<file path="config.mk">
export PLATFORM = asap7
export DESIGN_NAME = key_debounce
export DESIGN_NICKNAME = d
export VERILOG_FILES = /design/src/rtl/key_pkg.sv /design/src/rtl/key_debounce_cell.sv /design/src/rtl/key_debounce.sv
export SDC_FILE = /design/constraint.sdc
export NUM_CORES = 1
export LEC_CHECK = 0
export BUFFER_PORTS_ARGS = -buffer_cell BUFx2_ASAP7_75t_R
export CORE_MARGIN = 2.5
export CORE_UTILIZATION = 57
export CORNER = TC
export DETAILED_ROUTE_END_ITERATION = 10
export GPL_ROUTABILITY_DRIVEN = 0
export PLACE_DENSITY = 0.77
export RECOVER_POWER = 100
export SLEW_MARGIN = 10
export SYNTH_ARGS = -nofsm -noshare
export SYNTH_HDL_FRONTEND = slang
export SYNTH_SLANG_ARGS = --single-unit
</file>
<file path="constraint.sdc">
# times in ps, capacitances in fF
create_clock -name sys_clk -period 690 [get_ports sys_clk]
set_input_delay 69 -clock sys_clk [delete_from_list [all_inputs] [get_ports sys_clk]]
set_output_delay 69 -clock sys_clk [all_outputs]
set_load 0.5 [all_outputs]
</file>
<file path="src/rtl/key_pkg.sv">
// Shared types and constants for the pushbutton debouncer.
// Optional auto-repeat is enabled with the KEY_REPEAT_EN macro.
package key_pkg;

    typedef enum logic [1:0] {
        IDLE,
        PRESS_WAIT,
        PRESSED,
        REL_WAIT
    } key_state_t;

    localparam int unsigned CNT_W = 5;
`ifdef KEY_REPEAT_EN
    localparam int unsigned RPT_W = 10;
`endif

    // Prescaler divide ratio; clamped so a sub-kHz clock still ticks every cycle.
    function automatic int unsigned ms_div(input int unsigned clk_freq);
        return (clk_freq / 1000 == 0) ? 1 : clk_freq / 1000;
    endfunction

endpackage

</file>
<file path="src/rtl/key_debounce_cell.sv">
// One key: 2-flop synchroniser, ms-tick debounce FSM and registered press pulse.
// With KEY_REPEAT_EN defined, a held key also emits auto-repeat pulses.
module key_debounce_cell
    import key_pkg::*;
#(
`ifdef KEY_REPEAT_EN
    parameter int unsigned REPEAT_DELAY_MS = 500,
    parameter int unsigned REPEAT_RATE_MS  = 100,
`endif
    parameter int unsigned DEBOUNCE_MS     = 20
) (
    input  logic sys_clk,
    input  logic sys_rst,
    input  logic ms_tick,
    input  logic key_raw,
    output logic key_pulse,
    output logic key_level
);

    logic             sync_meta_q, sync_n_q;
    key_state_t       state_q, state_d;
    logic [CNT_W-1:0] cnt_q, cnt_d, cnt_inc;
    logic             pulse_q, pulse_d;
    logic             level_q, level_d;
    logic             cnt_done;
`ifdef KEY_REPEAT_EN
    logic [RPT_W-1:0] rpt_q, rpt_d;
    logic             rpt_first_q, rpt_first_d;
`endif

    assign cnt_inc  = (cnt_q == '1) ? cnt_q : cnt_q + 1'b1;
    assign cnt_done = ms_tick && (32'(cnt_q) + 32'd1 >= DEBOUNCE_MS);

    always_comb begin
        state_d = state_q;
        cnt_d   = cnt_q;
        pulse_d = 1'b0;
        unique case (state_q)
            IDLE: begin
                if (!sync_n_q) begin
                    state_d = PRESS_WAIT;
                    cnt_d   = '0;
                end
            end
            PRESS_WAIT: begin
                if (sync_n_q) begin
                    state_d = IDLE;
                end else if (cnt_done) begin
                    state_d = PRESSED;
                    cnt_d   = '0;
                    pulse_d = 1'b1;
                end else if (ms_tick) begin
                    cnt_d = cnt_inc;
                end
            end
            PRESSED: begin
                if (sync_n_q) begin
                    state_d = REL_WAIT;
                    cnt_d   = '0;
                end
            end
            REL_WAIT: begin
                if (!sync_n_q) begin
                    state_d = PRESSED;
                end else if (cnt_done) begin
                    state_d = IDLE;
                    cnt_d   = '0;
                end else if (ms_tick) begin
                    cnt_d = cnt_inc;
                end
            end
            default: state_d = IDLE;
        endcase

`ifdef KEY_REPEAT_EN
        rpt_d       = rpt_q;
        rpt_first_d = rpt_first_q;
        // Counts only while steadily held; a release bounce pauses it.
        if (state_q == PRESSED && state_d == PRESSED && ms_tick) begin
            if (32'(rpt_q) + 32'd1 >= (rpt_first_q ? REPEAT_RATE_MS : REPEAT_DELAY_MS)) begin
                pulse_d     = 1'b1;
                rpt_d       = '0;
                rpt_first_d = 1'b1;
            end else begin
                rpt_d = rpt_q + 1'b1;
            end
        end
        if (state_d == IDLE) begin
            rpt_d       = '0;
            rpt_first_d = 1'b0;
        end
`endif

        level_d = (state_d == PRESSED) || (state_d == REL_WAIT);
    end

    always_ff @(posedge sys_clk or posedge sys_rst) begin
        if (sys_rst) begin
            sync_meta_q <= 1'b1;
            sync_n_q    <= 1'b1;
            state_q     <= IDLE;
            cnt_q       <= '0;
            pulse_q     <= 1'b0;
            level_q     <= 1'b0;
`ifdef KEY_REPEAT_EN
            rpt_q       <= '0;
            rpt_first_q <= 1'b0;
`endif
        end else begin
            sync_meta_q <= key_raw;
            sync_n_q    <= sync_meta_q;
            state_q     <= state_d;
            cnt_q       <= cnt_d;
            pulse_q     <= pulse_d;
            level_q     <= level_d;
`ifdef KEY_REPEAT_EN
            rpt_q       <= rpt_d;
            rpt_first_q <= rpt_first_d;
`endif
        end
    end

    assign key_pulse = pulse_q;
    assign key_level = level_q;

endmodule

</file>
<file path="src/rtl/key_debounce.sv">
// Debounces NUM_KEYS active-low pushbuttons into single-cycle press pulses.
// Define KEY_REPEAT_EN to add auto-repeat pulses while a key is held.
module key_debounce
    import key_pkg::*;
#(
    parameter int unsigned NUM_KEYS        = 12,
    parameter int unsigned CLK_FREQ        = 50_000_000,
`ifdef KEY_REPEAT_EN
    parameter int unsigned REPEAT_DELAY_MS = 500,
    parameter int unsigned REPEAT_RATE_MS  = 100,
`endif
    parameter int unsigned DEBOUNCE_MS     = 20
) (
    input  logic                sys_clk,
    input  logic                sys_rst,
    input  logic [NUM_KEYS-1:0] key_raw,
    output logic [NUM_KEYS-1:0] key_pulse,
    output logic [NUM_KEYS-1:0] key_level
);

    localparam int unsigned MS_DIV = ms_div(CLK_FREQ);
    localparam int unsigned PRE_W  = (MS_DIV > 1) ? $clog2(MS_DIV) : 1;

    logic [PRE_W-1:0] pre_q, pre_d;
    logic             ms_tick;

    assign ms_tick = (pre_q == PRE_W'(MS_DIV - 1));

    always_comb begin
        pre_d = ms_tick ? '0 : pre_q + 1'b1;
    end

    always_ff @(posedge sys_clk or posedge sys_rst) begin
        if (sys_rst) begin
            pre_q <= '0;
        end else begin
            pre_q <= pre_d;
        end
    end

    for (genvar k = 0; k < NUM_KEYS; k++) begin : g_key
        key_debounce_cell #(
`ifdef KEY_REPEAT_EN
            .REPEAT_DELAY_MS (REPEAT_DELAY_MS),
            .REPEAT_RATE_MS  (REPEAT_RATE_MS),
`endif
            .DEBOUNCE_MS     (DEBOUNCE_MS)
        ) u_cell (
            .sys_clk   (sys_clk),
            .sys_rst   (sys_rst),
            .ms_tick   (ms_tick),
            .key_raw   (key_raw[k]),
            .key_pulse (key_pulse[k]),
            .key_level (key_level[k])
        );
    end

endmodule

</file>
* Yosys cells after proc, flatten, opt, wreduce, memory -nomap -nowiden *
Index checks and enable logic that the tools add are counted.

word-level totals
  flip-flop bits (word level) = 148
  word-level logic and storage cells = 496

cells by class
  add/subtract/negate cells = 25
  $lt $le $gt $ge = 12
  equality and inequality tests = 121
  mux-type cells = 217
  reduce and logical (&&, ||, !) cells = 48

operators with widths
  cell                   count
  $mux 5                 84
  $ge 32x5->1 const B    12
  $pmux 5 s4             12
  $mux 2                 72
  $eq 2x2->1 const B     48
  $pmux 2 s4             12
  $add 5x1->6 const B    12
  $add 5x1->5 const B    12
  $eq 5x5->1 const B     12
  $ne 2x1->1 const B     24
  $ne 2x2->1 const B     24
  $reduce_and 4->1       12
  $mux 1                 36
  $eq 2x1->1 const B     12
  $logic_not 2->1        12
  $add 16x1->16 const B  1
  $eq 16x16->1 const B   1
  $mux 16                1
  $logic_and 1x1->1      12
  $logic_or 1x1->1       12

* Longest topological paths before layout *
Gate-level depths: netlist (run 1).

  word-level depth = 8
  mapped depth = 7
  mapped depth without buffers = 5

* Modules after synthesis *
A second synthesis (run 1) with hierarchy kept.

unflattened totals
  cell total of the unflattened synthesis = 631
  area, all modules = 96.461 um^2

modules (own cells, without submodules)
  module             instances  cells each  area each (um^2)  sequential area each (um^2)
  key_debounce_cell  12         47          7.100             3.791
  key_debounce       1          67          11.256            6.065

* Worst setup path after synthesis (run 1) *
OpenSTA, ideal clock, no wires.

  kind = reg-to-reg
  from = reg pre_q[0]
  to = reg g_key[0].u_cell.pulse_q
  setup time = 22.5 ps
  arrival = 280.2 ps
  required time = 667.5 ps
  path slack = 387.2 ps
  cell stages (with the launch flop) = 8
  path buffers = 3
  path through = DFFASRHQNx1 OR3x1 NOR2x1 AND4x1 BUFx3 BUFx4f BUFx3 AND4x1

on the way
  longest elaborated chain between the ends = 5

RTL lines
  item                               RTL line                  RTL
  start, declared                    key_debounce.sv:24        logic [PRE_W-1:0] pre_q, pre_d;
  start signal, assigned             key_debounce.sv:37        pre_q <= pre_d;
  $eq 16x16->1                       key_debounce.sv:27        assign ms_tick = (pre_q == PRE_W'(MS_DIV - 1));
  $logic_and 1x1->1                  key_debounce_cell.sv:32   assign cnt_done = ms_tick && (32'(cnt_q) + 32'd1 >= DEBOUNCE_MS);
  $mux 1                             key_debounce_cell.sv:48   end else if (cnt_done) begin
  $mux 1                             key_debounce_cell.sv:46   if (sync_n_q) begin
  $mux 1                             key_debounce_cell.sv:38   unique case (state_q)
  named net g_key[0].u_cell.pulse_d  key_debounce_cell.sv:23   logic pulse_q, pulse_d;
  end signal, assigned               key_debounce_cell.sv:114  pulse_q <= pulse_d;
  end, declared                      key_debounce_cell.sv:23

The timed path passes the listed nets, and every way through them passes these cells.
A chain may end at the register's enable or synchronous reset.

==> run summary, run 1 <==
Clock Sinks - 136
Crit path max-delay cell type - INVx1
Crit path arrival time - 553 ps
Clk Latency, worst-skew pair - 85 ps
Leak - 83.05 nW
Top-count cell post-synth - DFFASRHQNx1
WS Path Type - input port to async pin
CP endpoint kind - async pin
Post-DP HPWL - 1.261 mm
WL final - 1.843 mm
Global-route wire length before repair - 3.071 mm
CP max stage delay - 296 ps
Crit path from - sys_rst
Ranking of synthesized cells by area - DFFASRHQNx1 (51%), NOR2x1 (5.4%), INVx1 (5.2%)
Reg clk slew, reported paths - 15 ps
VDD IR max - 0.001302 V
CP most frequent cell - BUFx2
Area Growth Syn to Fin - 15.38%
CTS tree - done
Crit Path Max Fanout - 79
Via Count - 7140
Min Tclk post-route - 485.2 ps
Crit share post-route - 0.7031
FF+latch area - 51.55 µm²
Drt wl/cell - 1.847 µm
Row count - 48
Final worst slack - 204.8 ps
Antenna viol nets, final - 0
Synthesized cell area - 101.8 µm²
Worst r2r src - pre_q[0]
Post-Route Skew - 5.454 ps
Critical path's top delay family - buffers and inverters
HP Start - key_raw[3]
Drt drc - 0
RSZ-0062 raised after global routing - no
Final Max Tran Viols - 80
Worst slew pin tran - 737.3 ps
Boundary Pins - 38
CTS Buf Count - 17
H-tree levels - 4
GRT overflow - 0
Total of max-cap violations - 1
Async SR Flop Fraction - 1.000
Area of the multi-input gates - 42.17 µm²
Count of unique library cells instantiated by Yosys - 29
Setup repair bufs after CTS - 0
Post-CTS Hold Buffers - 14
Worst setup SP type - input port
Setup Viol. Count Final - 0
PwrDens - 3395 nW/µm²
Largest net degree at the start of global routing - 80
Slew HR - -1.304
Initial Util - 0.5913
# diodes - 0
# fillers - 880
Core area - 172.2 µm²
Yosys reg bits - 136
Synth top area share - 0.5064
Starting DRT DRC Count - 195
Crit path buffers/inverters - 3
Mean Syn Cell Area - 0.1442 µm²
Synth cell count leaders - DFFASRHQNx1 (136), INVx1 (120), NOR2x1 (63), AND3x1 (52)
Register area share after synthesis - 0.5064
Ys Warns - 1
Post-synth top flop - DFFASRHQNx1
Cell count after synthesis - 706
Vias in the first global route - 6628
Root buf cell - BUFx4
CP required - 758 ps
DRT Pass-1 Iters - 4
Share of post-route cells with drive strength above 1 - 0.2184
Status - complete, but fails checks
HP Class - input port to flip-flop
Place WS - 258.1 ps
F_max - 2061 MHz
PortBufs - 37
Chip Height - 18.36 µm
Clk buf depth - 2
Chip width - 18.36 µm
Final #Nets - 903
Fin. Hold Viols - 0
Failing checks - max-capacitance violations, max-slew violations
Cts repair resizes - 0
DIE AREA - 337.2 µm²
CP cell instances - BUFx2 > INVx1 > BUFx2
Post-synth top area cell - DFFASRHQNx1
Via density - 7.154
GRT Util Overall - 0.06680
Setup TNS - 0 ps
registers in the layout, indices dropped and copies added (netlist names):
name                      flops
g_key.u_cell.state_q         12
g_key.u_cell.key_pulse       12
g_key.u_cell.cnt_q           60
pre_q                        16
g_key.u_cell.sync_n_q        12
g_key.u_cell.sync_meta_q     12
g_key.u_cell.key_level       12
cells by family (layout without fill, tap and decap cells):
logic type,after synthesis,after routing,synth area share
AO/OA/AOI/OAI,149,149,0.1586
AND/OR/NAND/NOR,243,243,0.2227
XOR/XNOR,21,21,0.03309
other,1,136,0.0004297
buffers and inverters,156,217,0.07877
flip-flops,136,136,0.5064
power by group:
group          internal [mW]  leakage, nW  total (mW)  switching [mW]
Clock                  0.135         7.06       0.227          0.0912
Combinational        0.00629         55.3      0.0235          0.0172
Sequential             0.146         20.7       0.149         0.00271
Total                  0.288         83.0       0.399           0.111
layer usage:
metal	wire length (µm)	track usage	vias to the layer above
M1	-	-	2653
M2	609	0.1376	3956
M3	1000	0.1462	474
M4	180	0.02219	57
M5	52	0.01714	0
M6	0	0	0
M7	0	0	-
cell usage in the layout, fill, tap and decap left out:
cell,Yosys,final
BUFx10,0,19
OR3x1,19,19
AO21x2,1,1
TIEHIx1,1,136
OA21x2,12,12
OAI21x1,15,15
INVx1,120,120
AO21x1,42,42
NOR3x1,6,6
OR4x1,4,5
XOR2x2,6,6
OA211x2,25,25
AND2x2,28,28
NAND3x1,1,1
DFFASRHQNx1,136,136
BUFx4,0,1
AND3x1,52,52
BUFx8,0,1
BUFx2,32,71
INVx3,0,3
AO32x1,42,42
NOR2x1,63,63
OR5x1,2,2
NAND2x1,19,19
AND5x1,17,17
XNOR2x2,15,15
AND4x1,18,18
INVx4,0,1
AO22x1,12,12
INVx5,0,1
OR2x2,13,13
metrics by stage:
step	util	power [mW]	hold slack, ps	cells	area (µm²)
after floorplan	-	0.1688	46.63	841	107.7
after global placement	0.6437	0.1722	46.71	942	110.8
after detailed placement	0.6437	0.1727	47.72	942	110.8
after CTS	0.6787	0.3992	0.2202	988	116.8
after global routing	0.6822	0.4099	13.77	998	117.5
final	0.6822	0.3988	19.25	998	117.5
tightest hold or removal path: stages:
cell and delay, ps:
BUFx2 15, BUFx2 17, BUFx2 17
worst paths after layout:
kind                                               endpoint  slack [ps]  depth (start not counted)
worst max-delay path               g_key[2].u_cell.sync_n_q         205                          3
max in group sys_clk               g_key[3].u_cell.cnt_q[4]         227                          6
worst min-delay path            g_key[3].u_cell.sync_meta_q          19                          3
min in group asynchronous         g_key[5].u_cell.key_pulse         172                          2
worst max register to register     g_key[3].u_cell.cnt_q[4]         227                          6
worst min register to register     g_key[1].u_cell.sync_n_q          43                          1
area by class of cell:
type | instances | share of cell area
Sequential cell | 136 | 0.4389
Multi-Input combinational cell | 413 | 0.3590
Tie cell | 136 | 0.05065
Inverter | 120 | 0.04469
Timing Repair Buffer | 65 | 0.04034
Clock buffer | 27 | 0.03910
Tap cell | 96 | 0.02383
Clock inverter | 5 | 0.003476
(Power assumes the default switching activity.)
==> run 2: changes to the inputs <==
Settings changed: ABC_AREA set to 1.
Clock period 690 ps to 460 ps, I/O delays scaled along.
==> run 2 against run 1 <==
The flow still finishes with violations (max-capacitance violations, max-slew violations). Hold slack worse by 5.3 ps. Global-route usage decreased by 1.1 points. Wire length fell by 16%. Cell count grew 6.7%. Core utilization down 0.41 points. Clock-buffer cell count shrank 2. Setup slack lost 130 ps. Highest routed layer unchanged. Total power grew 110%. Critical path type is now flip-flop to flip-flop. Clock power increased by 52%.
==> run summary, run 2 <==
Setup Viol. Count Final - 0 (unchanged)
Initial Util - 0.5877 (was 0.5913)
Synth top area share - 0.4719 (was 0.5064)
Cell count after synthesis - 752 (was 706)
CP endpoint kind - flip-flop (was async pin)
Status - complete, but fails checks (unchanged)
Crit Path Max Fanout - 18 (was 79)
Via Count - 6302 (was 7140)
CP required - 520 ps (was 758 ps)
PortBufs - 37 (unchanged)
Clock Sinks - 136 (unchanged)
Worst slew pin tran - 600.8 ps (was 737.3 ps)
Fin. Hold Viols - 0 (unchanged)
Reg with most FFs - g_key.u_cell.cnt_q (unchanged)
Chip Height - 18.84 µm (was 18.36 µm)
Ys Warns - 1 (unchanged)
Leak - 87.28 nW (was 83.05 nW)
Top-count cell post-synth - DFFASRHQNx1 (unchanged)
F_max - 2590 MHz
Crit path arrival time - 446 ps (was 553 ps)
CP max stage delay - 95 ps (was 296 ps)
# fillers - 939 (was 880)
Global-route wire length before repair - 2.712 mm (was 3.071 mm)
Largest regs - g_key.u_cell.cnt_q x60, pre_q x16 (unchanged)
Core area - 185.9 µm² (was 172.2 µm²)
Crit path from - pre_q[0] (was sys_rst)
Chip width - 18.84 µm (was 18.36 µm)
Finished Cell Area - 126.1 µm² (was 117.5 µm²)
Final #Nets - 968 (was 903)
Post-CTS Hold Buffers - 37 (was 14)
Vias in the first global route - 5935 (was 6628)
Crit path buffers/inverters - 1 (was 3)
Place WS - 127.3 ps (was 258.1 ps)
Starting DRT DRC Count - 98 (was 195)
Clk buf depth - 2 (unchanged)
Critical path's top delay family - simple AND/OR/NAND/NOR gates (was buffers and inverters)
Mean Syn Cell Area - 0.1453 µm² (was 0.1442 µm²)
Worst hold slack - 13.95 ps (was 19.25 ps)
Post-synth top area cell - DFFASRHQNx1 (unchanged)
Post-DP HPWL - 1.121 mm (was 1.261 mm)
Setup repair bufs after CTS - 0 (unchanged)
Drt drc - 0 (unchanged)
HP Start - key_raw[4] (was key_raw[3])
Area Growth Syn to Fin - 15.40% (was 15.38%)
Worst setup SP type - flip-flop (was input port)
Largest net degree at the start of global routing - 65 (was 80)
Failing checks - max-capacitance violations, max-slew violations (unchanged)
Crit path max-delay cell type - NAND2x1 (was INVx1)
PwrDens - 6552 nW/µm² (was 3395 nW/µm²)
Final worst slack - 73.84 ps (was 204.8 ps)
Share of post-route cells with drive strength above 1 - 0.2466 (was 0.2184)
Root buf cell - BUFx4 (unchanged)
# diodes - 0 (unchanged)
HP Class - input port to flip-flop (unchanged)
Boundary Pins - 38 (unchanged)
Antenna viol nets, final - 0 (unchanged)
Crit share post-route - 0.8395
Min Tclk post-route - 386.2 ps
H-tree levels - 4 (unchanged)
Synthesized cell area - 109.2 µm² (was 101.8 µm²)
Async SR Flop Fraction - 1.000 (unchanged)
Via density - 5.917 (was 7.154)
Ranking of synthesized cells by area - DFFASRHQNx1 (47%), NAND2x1 (8.5%), XOR2x2 (8.4%) (was DFFASRHQNx1 (51%), NOR2x1 (5.4%), INVx1 (5.2%))
Reg clk slew, reported paths - 15 ps (about the same)
GRT Util Overall - 0.05608 (was 0.06680)
DIE AREA - 355.1 µm² (was 337.2 µm²)
WS Path Type - flip-flop to flip-flop (was input port to async pin)
Drt wl/cell - 1.454 µm (was 1.847 µm)
Overall power - 826.1 µW (was 398.8 µW)
CTS Buf Count - 17 (unchanged)
DRT Pass-1 Iters - 4 (unchanged)
RSZ-0062 raised after global routing - no (unchanged)
Yosys reg bits - 136 (unchanged)
Placed Cells - 998 (was 942)
Commonest cells after routing, fill and taps aside - DFFASRHQNx1 (136), TIEHIx1 (136), INVx1 (135), NAND2x1 (107), BUFx2 (78) (was DFFASRHQNx1 (136), TIEHIx1 (136), INVx1 (120), BUFx2 (71), NOR2x1 (63))
CP cell instances - NOR2x1 > NAND2x2 > NOR2x2 > NAND2x1 > AOI21x1 > INVx1 > NAND2x1 > OAI21x1 (was BUFx2 > INVx1 > BUFx2)
Final core utilization - 0.6782 (was 0.6822)
Post-route insts no fill - 1065 (was 998)
Post-Route Skew - 5.232 ps (was 5.454 ps)
Row count - 50 (was 48)
Cell Area, Placed - 118.6 µm² (was 110.8 µm²)
Final Max Tran Viols - 65 (was 80)
GRT overflow - 0 (unchanged)
Total of max-cap violations - 1 (unchanged)
Setup TNS - 0 ps (unchanged)
CTS tree - done (unchanged)
Post-synth top flop - DFFASRHQNx1 (unchanged)
WL final - 1.548 mm (was 1.843 mm)
Largest register FFs - 60 (unchanged)
Cts repair resizes - 0 (unchanged)
VDD IR max - 0.002812 V (was 0.001302 V)
Clk Latency, worst-skew pair - 83 ps (was 85 ps)
Synth cell count leaders - DFFASRHQNx1 (136), INVx1 (129), NAND2x1 (106), AOI21x1 (57), XOR2x2 (57) (was DFFASRHQNx1 (136), INVx1 (120), NOR2x1 (63), AND3x1 (52))
Worst r2r src - pre_q[0] (unchanged)
CP most frequent cell - NAND2x1 (was BUFx2)
Register area share after synthesis - 0.4719 (was 0.5064)
Slew HR - -0.8774 (was -1.304)
Count of unique library cells instantiated by Yosys - 27 (was 29)
run 2: area by class of cell:
type,instances,area (µm²),share of cell area
sequential,136,51.55,0.4089
clock inverter,5,0.3937,0.003122
tap,100,2.916,0.02313
timing repair buffer,77,5.686,0.04510
multi-input combinational,446,48.64,0.3858
clock buffer,25,4.680,0.03712
tie,136,5.949,0.04718
inverter,140,6.255,0.04961
run 2: worst paths after layout:
check	slack, ps	end	cells after the start
worst max-delay path	74	g_key[11].u_cell.cnt_q[3]	8
worst min-delay path	14	g_key[4].u_cell.sync_meta_q	4
worst max register to register	74	g_key[11].u_cell.cnt_q[3]	8
worst min register to register	44	g_key[10].u_cell.sync_n_q	1
max in group asynchronous	95	g_key[1].u_cell.cnt_q[0]	4
min in group asynchronous	117	g_key[3].u_cell.key_pulse	3
run 2: cells by family (layout without fill, tap and decap cells):
kind of cell,Yosys count,in the layout,synth area share
flip-flops,136,136,0.4719
other,1,136,0.0004004
XOR/XNOR,57,57,0.08368
AND/OR/NAND/NOR,256,256,0.2202
buffers and inverters,169,247,0.08141
AO/OA/AOI/OAI,133,133,0.1424
run 2: power breakdown:
part           total (mW)  switching, mW  internal (mW)
sequential          0.313         0.0330          0.280
combinational       0.168         0.0928         0.0751
clock               0.345          0.134          0.211
total               0.826          0.260          0.566
run 2: metal layers:
layer | vias to the layer above | routed length (µm) | track usage
M1 | 2549 | - | -
M2 | 3484 | 621 | 0.1268
M3 | 234 | 773 | 0.1113
M4 | 35 | 114 | 0.02011
M5 | 0 | 39 | 0.01487
M6 | 0 | 0 | 0
M7 | - | 0 | 0
run 2: worst register-to-register path, stage delays in order (launching register included):
cell and delay (ps):
DFFASRHQNx1 66, NOR2x1 38, NAND2x2 28, NOR2x2 15, NAND2x1 95, AOI21x1 47
INVx1 44, NAND2x1 19, OAI21x1 11
==> run 3: changes to the inputs <==
Clock period 460 ps to 380 ps, I/O delays scaled along.
==> run 3 against run 2 <==
The run still ends with max-capacitance violations, max-slew violations unresolved. Critical path depth rose by 1. Die area is the same. Non-clock buffer count rose by 10. Total power up 23%. Clock power rose by 24%. Core utilization grew 0.68 points. Cell area is 1.0% higher. Cell count grew 1.1%. Wire length is 3.0% higher. Largest cell class unchanged. Largest power group unchanged.
==> run summary, run 3 (same netlist as run 2, synthesis figures left out) <==
Status - complete, but fails checks (unchanged)
Failing checks - max-capacitance violations, max-slew violations (unchanged)
Largest net degree at the start of global routing - 55 (was 65)
Post-DP HPWL - 1.148 mm (was 1.121 mm)
Share of post-route cells with drive strength above 1 - 0.2590 (was 0.2466)
Initial Util - 0.5877 (unchanged)
DIE AREA - 355.1 µm² (unchanged)
CP endpoint kind - flip-flop (unchanged)
Seq pwr share - 0.373 (was 0.379)
Antenna viol nets, final - 0 (unchanged)
# fillers - 954 (was 939)
Area of the multi-input gates - 48.70 µm² (was 48.64 µm²)
Largest regs - g_key.u_cell.cnt_q x60, pre_q x16 (unchanged)
RSZ-0062 raised after global routing - no (unchanged)
Final Max Tran Viols - 55 (was 65)
HP Class - input port to flip-flop (unchanged)
FF+latch area - 51.55 µm² (unchanged)
Setup Viol. Count Final - 0 (unchanged)
GRT Util Overall - 0.05708 (was 0.05608)
Reg with most FFs - g_key.u_cell.cnt_q (unchanged)
PwrDens - 7953 nW/µm² (was 6552 nW/µm²)
Chip width - 18.84 µm (unchanged)
Fin. Hold Viols - 0 (unchanged)
Root buf cell - BUFx4 (unchanged)
Core area - 185.9 µm² (unchanged)
Final #Nets - 978 (was 968)
Row count - 50 (unchanged)
Starting DRT DRC Count - 111 (was 98)
Slew HR - -0.5540 (was -0.8774)
VDD IR max - 0.002975 V (was 0.002812 V)
Switch share - 0.3227 (was 0.3151)
Crit share post-route - 0.8940 (was 0.8395)
Clk Latency, worst-skew pair - 88 ps (was 83 ps)
CP required - 442 ps (was 520 ps)
Reg clk slew, reported paths - 15 ps (about the same)
Area Growth Syn to Fin - 16.56% (was 15.40%)
CTS Buf Count - 17 (unchanged)
Switch Pwr - 326.8 µW (was 260.3 µW)
Via density - 5.968 (was 5.917)
Via Count - 6427 (was 6302)
Min Tclk post-route - 339.7 ps (was 386.2 ps)
Boundary Pins - 38 (unchanged)
Crit path arrival time - 402 ps (was 446 ps)
Clk buf depth - 2 (unchanged)
Global-route wire length before repair - 2.749 mm (was 2.712 mm)
Drt wl/cell - 1.481 µm (was 1.454 µm)
Cell Area, Placed - 119.0 µm² (was 118.6 µm²)
Worst slew pin tran - 497.3 ps (was 600.8 ps)
WS Path Type - flip-flop to flip-flop (unchanged)
Final core utilization - 0.6850 (was 0.6782)
WL final - 1.595 mm (was 1.548 mm)
Setup repair bufs after CTS - 0 (unchanged)
Largest register FFs - 60 (unchanged)
CTS tree - done (unchanged)
Vias in the first global route - 5961 (was 5935)
PortBufs - 37 (unchanged)
Internal cell power - 685.9 µW (was 565.7 µW)
Setup TNS - 0 ps (unchanged)
DRT Pass-1 Iters - 3 (was 4)
Total of max-cap violations - 1 (unchanged)
# diodes - 0 (unchanged)
Worst setup SP type - flip-flop (unchanged)
F_max - 2944 MHz (was 2590 MHz)
Clk pwr share - 0.423 (was 0.418)
Leak - 89.10 nW (was 87.28 nW)
H-tree levels - 4 (unchanged)
Drt drc - 0 (unchanged)
Logic pwr share - 0.203 (about the same)
Finished Cell Area - 127.3 µm² (was 126.1 µm²)
Chip Height - 18.84 µm (unchanged)
Clock Sinks - 136 (unchanged)
GRT overflow - 0 (unchanged)
Crit Path Max Fanout - 13 (was 18)
Post-Route Skew - 8.567 ps (was 5.232 ps)
Commonest cells after routing, fill and taps aside - DFFASRHQNx1 (136), TIEHIx1 (136), INVx1 (133), NAND2x1 (106), BUFx2 (83) (was DFFASRHQNx1 (136), TIEHIx1 (136), INVx1 (135), NAND2x1 (107), BUFx2 (78))
==> run 3: through the flow <==
step	power, mW	instances	worst slack [ps]	hold slack [ps]
6_report	1.013	1077	40.30	4.063
5_1_grt	1.048	1077	23.42	0.03885
4_1_cts	1.017	1070	54.94	1.260
3_5_place_dp	0.5821	1000	53.01	43.52
3_3_place_gp	0.5799	1000	59.45	43.41
2_1_floorplan	0.5625	887	62.37	27.62
==> run 3: repair_timing <==
item,CTS,global route
resized for setup,0,0
hold buffers,38,7
hold endpoints to repair,54,7
==> run 3: cell type report <==
type	instances	share of cell area
inverters	140	0.04981
multi-input cells	446	0.3824
clock buffers	23	0.03561
well taps	100	0.02290
flip-flops and latches	136	0.4049
clock inverters	9	0.005610
repair buffers	87	0.05210
tie cells	136	0.04671
==> run 3: worst paths after layout <==
check / slack, ps / end / cells past startpoint / start
min in group asynchronous: 118 / g_key[11].u_cell.cnt_q[2] / 4 / sys_rst
min reg2reg: 46 / g_key[5].u_cell.sync_n_q / 1 / g_key[5].u_cell.sync_meta_q
max: 40 / g_key[2].u_cell.cnt_q[0] / 9 / pre_q[0]
max reg2reg: 40 / g_key[2].u_cell.cnt_q[0] / 9 / pre_q[0]
min: 4 / g_key[3].u_cell.sync_meta_q / 4 / key_raw[3]
max in group asynchronous: 58 / g_key[6].u_cell.sync_meta_q / 5 / sys_rst
==> run 3: worst max-delay path: stages (launching register included) <==
cell,delay (ps)
DFFASRHQNx1,67
NOR2x1,38
NAND2x2,28
INVx1,20
NAND2x2,16
NOR2x2,34
BUFx2,43
AOI21x1,26
NAND2x1,24
AOI21x1,17
==> run 3: per-layer routing <==
metal	global-route usage	routed length, µm
M5	0.01776	38
M6	0	0
M2	0.1311	653
M4	0.01795	93
M7	0	0
M3	0.1116	809
==> run 3: power by group through the flow <==
stage | Clock, mW | Sequential (mW) | Combinational, mW
2_1_floorplan | 0 | 0.380 | 0.182
3_3_place_gp | 0 | 0.384 | 0.196
3_5_place_dp | 0 | 0.384 | 0.198
4_1_cts | 0.434 | 0.378 | 0.205
5_1_grt | 0.449 | 0.381 | 0.218
6_report | 0.429 | 0.378 | 0.206
